## config.mk

```make
export PLATFORM = asap7
export DESIGN_NAME = alu_nibble_seq
export DESIGN_NICKNAME = d
export VERILOG_FILES = /design/src/rtl/alu_nibble_seq.sv
export SDC_FILE = /design/constraint.sdc
export NUM_CORES = 1
export LEC_CHECK = 0
export BUFFER_PORTS_ARGS = -buffer_cell BUFx2_ASAP7_75t_R
export CORE_UTILIZATION = 40
export CORNER = WC
export DETAILED_ROUTE_END_ITERATION = 6
export PLACE_DENSITY = 0.6
export SLEW_MARGIN = 20
export SYNTH_ARGS = -nofsm -noshare
export SYNTH_HDL_FRONTEND = slang
export SYNTH_SLANG_ARGS = --single-unit
```

## constraint.sdc

```tcl
# times in ps, capacitances in fF
create_clock -name clk -period 490 [get_ports clk]
set_input_delay 49 -clock clk [delete_from_list [all_inputs] [get_ports clk]]
set_output_delay 49 -clock clk [all_outputs]
set_load 2 [all_outputs]
```

## src/rtl/alu_nibble_seq.sv

```systemverilog
// Nibble-serial ALU sequencer: runs WIDTH-bit ADD/SUB/XOR/AND/OR/RSHFT on an
// external combinational 4-bit ALU slice, one nibble per clock.

package alu_nibble_seq_pkg;

   typedef enum logic [2:0] {
      ALU_CMD_ADD   = 3'd0,
      ALU_CMD_XOR   = 3'd1,
      ALU_CMD_AND   = 3'd2,
      ALU_CMD_OR    = 3'd3,
      ALU_CMD_RSHFT = 3'd4
   } alu_cmd_e;

   typedef struct packed {
      logic [3:0] d1;
      logic [3:0] d2;
   } Alu4bitArgs;

   // RSHFT shifts carry_in into the nibble MSB even though carry_disable is set
   typedef struct packed {
      alu_cmd_e cmd;
      logic     carry_in;
      logic     carry_disable;
      logic     b_inv;
   } AluCtrl;

   typedef enum logic [2:0] {
      OP_ADD   = 3'd0,
      OP_SUB   = 3'd1,
      OP_XOR   = 3'd2,
      OP_AND   = 3'd3,
      OP_OR    = 3'd4,
      OP_RSHFT = 3'd5
   } req_op_e;

endpackage

module alu_nibble_seq
   import alu_nibble_seq_pkg::*;
#(
   parameter int unsigned WIDTH = 16
) (
   input  logic             clk,
   input  logic             rst_n,
   input  logic             req_valid,
   output logic             req_ready,
   input  logic [2:0]       req_op,
   input  logic [WIDTH-1:0] req_a,
   input  logic [WIDTH-1:0] req_b,
   output logic             rsp_valid,
   input  logic             rsp_ready,
   output logic [WIDTH-1:0] rsp_res,
   output logic             rsp_carry,
   output logic             rsp_zero,
   output logic             rsp_err,
   output logic             busy,
   output Alu4bitArgs       alu_args,
   output AluCtrl           alu_ctrl,
   input  logic [3:0]       alu_res,
   input  logic             alu_carry_out
);

   localparam int unsigned N  = WIDTH / 4;
   localparam int unsigned KW = (N > 1) ? $clog2(N) : 1;

   typedef enum logic [1:0] {
      S_IDLE = 2'd0,
      S_RUN  = 2'd1,
      S_DONE = 2'd2
   } state_e;

   state_e           state_q;
   req_op_e          op_q;
   logic [WIDTH-1:0] a_q;
   logic [WIDTH-1:0] b_q;
   logic [WIDTH-1:0] res_q;
   logic [KW-1:0]    k_q;
   logic             chain_q;
   logic             carry_q;
   logic             zero_q;
   logic             err_q;

   logic [KW-1:0]    idx;
   logic [3:0]       nib_a;
   logic [3:0]       nib_b;
   logic [WIDTH-1:0] res_d;
   logic             chain_d;
   logic             last;
   logic             op_legal;

   assign op_legal = (req_op <= 3'(OP_RSHFT));

   always_comb begin
      idx      = (op_q == OP_RSHFT) ? (KW'(N - 1) - k_q) : k_q;
      nib_a    = a_q[4*idx +: 4];
      nib_b    = b_q[4*idx +: 4];
      last     = (k_q == KW'(N - 1));
      alu_args = '0;
      alu_ctrl = '0;
      if (state_q == S_RUN) begin
         alu_args.d1 = nib_a;
         alu_args.d2 = nib_b;
         unique case (op_q)
            OP_ADD, OP_SUB: begin
               alu_ctrl.cmd      = ALU_CMD_ADD;
               alu_ctrl.carry_in = chain_q;
            end
            OP_XOR: begin
               alu_ctrl.cmd           = ALU_CMD_XOR;
               alu_ctrl.carry_disable = 1'b1;
            end
            OP_AND: begin
               alu_ctrl.cmd           = ALU_CMD_AND;
               alu_ctrl.carry_disable = 1'b1;
            end
            OP_OR: begin
               alu_ctrl.cmd           = ALU_CMD_OR;
               alu_ctrl.carry_disable = 1'b1;
            end
            OP_RSHFT: begin
               alu_ctrl.cmd           = ALU_CMD_RSHFT;
               alu_ctrl.carry_in      = chain_q;
               alu_ctrl.carry_disable = 1'b1;
            end
            default: alu_ctrl = '0;
         endcase
      end
      res_d              = res_q;
      res_d[4*idx +: 4]  = alu_res;
      chain_d            = chain_q;
      unique case (op_q)
         OP_ADD, OP_SUB: chain_d = alu_carry_out;
         OP_RSHFT:       chain_d = nib_b[0];
         default:        chain_d = chain_q;
      endcase
   end

   always_ff @(posedge clk or negedge rst_n) begin
      if (!rst_n) begin
         state_q <= S_IDLE;
         op_q    <= OP_ADD;
         a_q     <= '0;
         b_q     <= '0;
         res_q   <= '0;
         k_q     <= '0;
         chain_q <= 1'b0;
         carry_q <= 1'b0;
         zero_q  <= 1'b0;
         err_q   <= 1'b0;
      end else begin
         unique case (state_q)
            S_IDLE: begin
               if (req_valid) begin
                  k_q     <= '0;
                  res_q   <= '0;
                  carry_q <= 1'b0;
                  a_q     <= req_a;
                  if (op_legal) begin
                     op_q    <= req_op_e'(req_op);
                     // SUB runs as a + ~b + 1: invert b here, seed the chain with 1
                     b_q     <= (req_op_e'(req_op) == OP_SUB) ? ~req_b : req_b;
                     chain_q <= (req_op_e'(req_op) == OP_SUB);
                     zero_q  <= 1'b0;
                     err_q   <= 1'b0;
                     state_q <= S_RUN;
                  end else begin
                     op_q    <= OP_ADD;
                     b_q     <= req_b;
                     chain_q <= 1'b0;
                     zero_q  <= 1'b1;
                     err_q   <= 1'b1;
                     state_q <= S_DONE;
                  end
               end
            end
            S_RUN: begin
               res_q   <= res_d;
               chain_q <= chain_d;
               if (last) begin
                  carry_q <= chain_d;
                  zero_q  <= (res_d == '0);
                  state_q <= S_DONE;
               end else begin
                  k_q <= k_q + KW'(1);
               end
            end
            S_DONE: begin
               if (rsp_ready) state_q <= S_IDLE;
            end
            default: state_q <= S_IDLE;
         endcase
      end
   end

   assign req_ready = (state_q == S_IDLE);
   assign rsp_valid = (state_q == S_DONE);
   assign busy      = (state_q != S_IDLE);
   assign rsp_res   = res_q;
   assign rsp_carry = carry_q;
   assign rsp_zero  = zero_q;
   assign rsp_err   = err_q;

endmodule

```

**Word-level counts from Yosys, hierarchy flattened**

Index checks and enable logic that the tools add are counted.

- Output and inout bits: 36
- Word-level logic and storage cells: 76
- Input port bits: 44
- Register bits after elaboration: 59

- Magnitude comparators: 1
- Shift operators: 4
- Bitwise gates (word level): 1
- Muxes and demuxes: 31
- Reductions and logical operators: 13
- Equal/unequal tests: 13
- $add $sub $neg: 3

Operators by type and width:

| kind | number |
|---|---|
| $mux W16 | 3 |
| $neg A4 Y34 | 1 |
| $shift A4 B34 Y16 const A | 1 |
| $shiftx A4 B34 Y16 | 1 |
| $pmux W16 S2 | 1 |
| $shiftx A16 B5 Y4 | 2 |
| $bwmux W16 | 1 |
| $logic_not A16 Y1 | 1 |
| $not A16 Y16 | 1 |
| $mux W2 | 7 |
| $pmux W3 S4 | 1 |
| $mux W1 | 9 |
| $reduce_and A3 Y1 | 3 |
| $mux W8 | 1 |
| $pmux W1 S2 | 4 |
| $eq A3 B1 Y1 const B | 2 |
| $eq A3 B2 Y1 const B | 2 |
| $eq A3 B3 Y1 const B | 2 |
| $mux W6 | 1 |
| $ne A2 B2 Y1 const B | 3 |
| $pmux W2 S3 | 1 |
| $eq A2 B2 Y1 const B | 2 |
| $pmux W2 S2 | 1 |
| $reduce_and A2 Y1 | 2 |
| other kinds (12) | 13 |

**Logic depth before layout (Yosys ltp)**

- Depth after elaboration: 8
- Depth in mapped cells: 8
- Mapped depth without buffers: 6

**Worst setup path before layout**

Ideal clock, no wire load.

- Path kind: register to register
- Start point: reg op_q[2]
- End point: reg zero_q (netlist: rsp_zero)
- Stages on the path, launching flop included: 7
- Clock period less this slack: 462.3 ps
- Setup time: 37.2 ps
- Setup slack: 27.7 ps
- Buffers on the path: 0
- Data arrival time: 425.0 ps
- Required time: 452.8 ps
- Cells stage by stage: DFFASRHQNx1 -> OR2x2 -> OR4x1 -> OA211x2 -> OA33x2 -> OR5x1 -> OAI21x1

- Longest elaborated chain between the ends: 8
- Elaborated cells on any way between the ends: 9
- Those cells by class: add/sub (1); eq/ne (1); shift (2); mux (4); reduce/logical (1)

Ends and longest elaborated chain:

| item | line | RTL |
|---|---|---|
| from (decl) | 73 | `req_op_e op_q;` |
| from (signal assigned) | 159 | `op_q <= req_op_e'(req_op);` |
| $eq A3 B3 Y1 (*) | 94 | `idx = (op_q == OP_RSHFT) ? (KW'(N - 1) - k_q) : k_q;` |
| $mux W2 (*) | 94 |  |
| $neg A4 Y34 (*) | 129 | `res_d[4*idx +: 4] = alu_res;` |
| $shiftx A4 B34 Y16 or $shift A4 B34 Y16 (tied branches) | 129 |  |
| $bwmux W16 (*) | 129 |  |
| $logic_not A16 Y1 (*) | 181 | `zero_q <= (res_d == '0);` |
| $mux W1 (*) | 179 | `if (last) begin` |
| $pmux W1 S2 (*) | 151 | `unique case (state_q)` |
| to (signal assigned) | 181 |  |
| to (decl) | 80 | `logic zero_q;` |

Every way passes the cells marked *; elsewhere a longest branch is shown, timed or not. The select of a mux whose other input is x is not followed.
A chain may end at the register's enable or synchronous reset.

==> flow_summary.json <==
{
  "ff_latch_area_sq_um": 22.4,
  "syn_area_sq_um": 55.0,
  "dp_hpwl_um": 907,
  "fin_ws_ps": -69.4,
  "htreeDepth": 3,
  "cpPeakStageDelay_ps": 113,
  "wl_m4_um": 94,
  "rows": 43,
  "synth.distinct_cells": 34,
  "cts_root_buffer": "BUFx4",
  "crit_type": "reg -> out",
  "crit_path_end_kind": "output port",
  "rsz0062_at_grt": "yes",
  "ys_seq_area_share_pct": 40.7,
  "cp.required_ps": 441,
  "startpoint": "op_q[2]$_DFFE_PN0P_",
  "wl_m3_um": 606,
  "reg2reg_slack_ps": -7,
  "final_max_slew_viol_count": 0,
  "r2r_end": "rsp_zero$_DFFE_PN0P_",
  "finalSetupViolCount": 9,
  "syn_avg_cell_area_sq_um": 0.133,
  "crit_path_start_kind": "register",
  "viasPerCell": 6.57,
  "synth_cells": 412,
  "utilization_pct": 51.6,
  "hold_viol": 0,
  "cap_violations": 0,
  "drive_gt1_share_pct": 41.6,
  "initialDrtViolationCount": 120,
  "async_reset_ff_share_pct": 100,
  "final_area_sq_um": 69.9,
  "antenna-diode-count": 0,
  "wire_per_inst_um": 1.88,
  "wl_um": 1250,
  "crit_family": "flip-flops",
  "ios": 80,
  "fmax_mhz": 1790,
  "die_h_um": 13.7,
  "multi_input_area_sq_um": 27.1,
  "outcome": "finished with violations",
  "drc": 0,
  "dp.cells": 619,
  "cts.clk_slew.worst_paths_ps": 31,
  "clk_latency_ps": 92,
  "grt_pass1_wl_um": 2010,
  "worst_path_max_delay_cell": "DFFASRHQNx1",
  "cp.arrival_ps": 510,
  "pre_cts_slack_ps": 2.73,
  "first_pass_iters": 4,
  "place_congestion": 0.553,
  "final_cells": 665,
  "p_leak_nw": 718,
  "io_buffer_count": 78,
  "finalClockSkew_ps": 6.12,
  "grt_use_total_pct": 8.42,
  "layout_worst_path_cycle_share_pct": 114,
  "clock_path_buffers": 2,
  "cp.depth": 7,
  "vias": 4368,
  "grt.overflow.total": 0,
  "yosysWarnings": 1,
  "path_cells": "BUFx3 > INVx2 > AND3x4 > XNOR2x2 > OA211x2 > OA21x2 > BUFx6f",
  "reg2reg_depth": 9,
  "cts_made_buffers": 9,
  "critPathBufInv": 3,
  "violations": "setup timing",
  "core_sq_um": 135,
  "synthFlopType": "DFFASRHQNx1",
  "hold_path_class": "in -> reg",
  "cts_tree": "built",
  "path_max_fanout": 8,
  "cts.sink_count": 59,
  "ant_nets": 0,
  "place_area_sq_um": 64.7,
  "irDropWorstVdd_mv": 3.33,
  "grt_pass1_vias": 4233,
  "finalSetupTns_ps": -539,
  "min_period_ps": 559,
  "wl_m2_um": 493,
  "r2r_start": "op_q[2]$_DFFE_PN0P_",
  "critPathCapture": "alu_args[2]",
  "finalNetCount": 619,
  "slew_headroom_pct": 32.5,
  "grt_max_degree": 48,
  "nFillCells": 745,
  "powerDensity_nw_per_um2": 11000,
  "tightest_slew_ps": 216,
  "initial_utilization_pct": 40.6,
  "die-area_sq_um": 188,
  "synth-seq-cells": 59,
  "areaGrowthSynthToFinish_pct": 27.0,
  "die_x_um": 13.7
}
## registers in the layout, summed over array words and instances (netlist names)
signal and flops:
k_q 2, rsp_err 1, a_q 16, rsp_carry 1
rsp_zero 1, state_q 2, chain_q 1, b_q 16
op_q 3, rsp_res 16
## worst min path at each step
stage                                    from                 endpoint  slack, ps  depth (start not counted)
final                               req_op[0]      op_q[0]$_DFFE_PN0P_          7                          3
after global routing               alu_res[0]   rsp_res[8]$_DFFE_PN0P_          2                          2
after CTS                          alu_res[0]  rsp_res[12]$_DFFE_PN0P_          3                          2
after detailed placement  rsp_err$_DFFE_PN0P_      rsp_err$_DFFE_PN0P_         84                          1
after global placement    rsp_err$_DFFE_PN0P_      rsp_err$_DFFE_PN0P_         82                          1
after floorplan                         rst_n       a_q[0]$_DFFE_PN0P_         21                          0
## cell families (layout without fill, tap and decap cells)
kind of cell	count (synthesis)	in the layout	synth area share, %
and+or+nand+nor	116	116	19.3
other	2	60	0.159
xor gates and xnor gates	19	19	5.54
buffers and inverters	95	204	10.3
AOI/OAI and AO/OA	121	121	24.1
DFF	59	59	40.7
## cells in the final DEF, fill, tap and decap left out, drive strengths merged, types with 2 or more instances in the layout
cell         n
AO32        19
XNOR2       18
AND4         7
AO221        2
OA22         2
AOI21        3
INV         55
AND2         8
OR2          4
NAND2       37
AND3        14
OR3         10
TIEHI       59
DFFASRHQN   59
OAI21        7
BUF        149
NOR2        22
AOI211       5
AO21        31
OR5          6
OA211       15
OR4          6
OA21        33
## per-stage QoR
stage	power (mW)	hold WS, ps
final	0.766	7.23
after global routing	0.799	1.72
after detailed placement	0.649	83.6
after floorplan	0.570	20.8
after global placement	0.645	82.4
after CTS	0.767	3.41
## worst register-to-register path: cells and delay by family, from the launching register on
kind,cells,stage delay (ps)
DFF,1,106
and+or+nand+nor,4,227
buffers and inverters,4,112
AOI/OAI and AO/OA,1,22
## area by class of cell
type / count / area share [%]
Multi-Input combinational cell: 256 / 38.8
Inverter: 51 / 3.24
Clock inverter: 4 / 0.438
Sequential cell: 59 / 32.0
Tie cell: 60 / 3.76
Clock buffer: 11 / 1.82
Timing Repair Buffer: 138 / 16.3
Tap cell: 86 / 3.59
## synth_stat cells, types with 5 or more instances
cell type	count	share of area (%)
AND2x2	8	1.3
AND3x1	14	2.2
AND4x1	7	1.3
AO21x1	31	4.9
AO32x1	19	4.0
AOI211x1	5	1.6
BUFx2	37	4.9
DFFASRHQNx1	59	41
INVx1	50	4.0
NAND2x1	37	5.9
NOR2x1	22	3.5
OA211x2	15	3.2
OA21x2	33	6.1
OAI21x1	7	1.5
OR3x1	10	1.6
OR4x1	6	1.1
OR5x1	6	1.3
XNOR2x2	18	5.2
## routing by layer
| layer | share of wire (%) | global-route usage, % | vias up |
|---|---|---|---|
| M1 | - | - | 1670 |
| M2 | 40 | 18.5 | 2391 |
| M3 | 49 | 16.7 | 248 |
| M4 | 7.5 | 2.43 | 59 |
| M5 | 4.3 | 3.71 | 0 |
| M6 | 0 | 0 | 0 |
| M7 | 0 | 0 | - |
## where the power goes
part           total, mW  internal, mW  leakage [nW]  switching, mW
Sequential         0.223         0.182           135         0.0406
Combinational      0.461         0.238           557          0.222
Clock             0.0816        0.0392          26.0         0.0424
## timing repair
item                                    4_1_cts  5_1_grt
gates resized for setup                      29        7
setup buffers                                 9        1
endpoints found under the hold margin        43        0
pin swaps                                    19       13
cloned                                        2        0
endpoints found under the setup margin        9       11
hold buffers                                 19        0
Power figures use the tool's default switching activity.
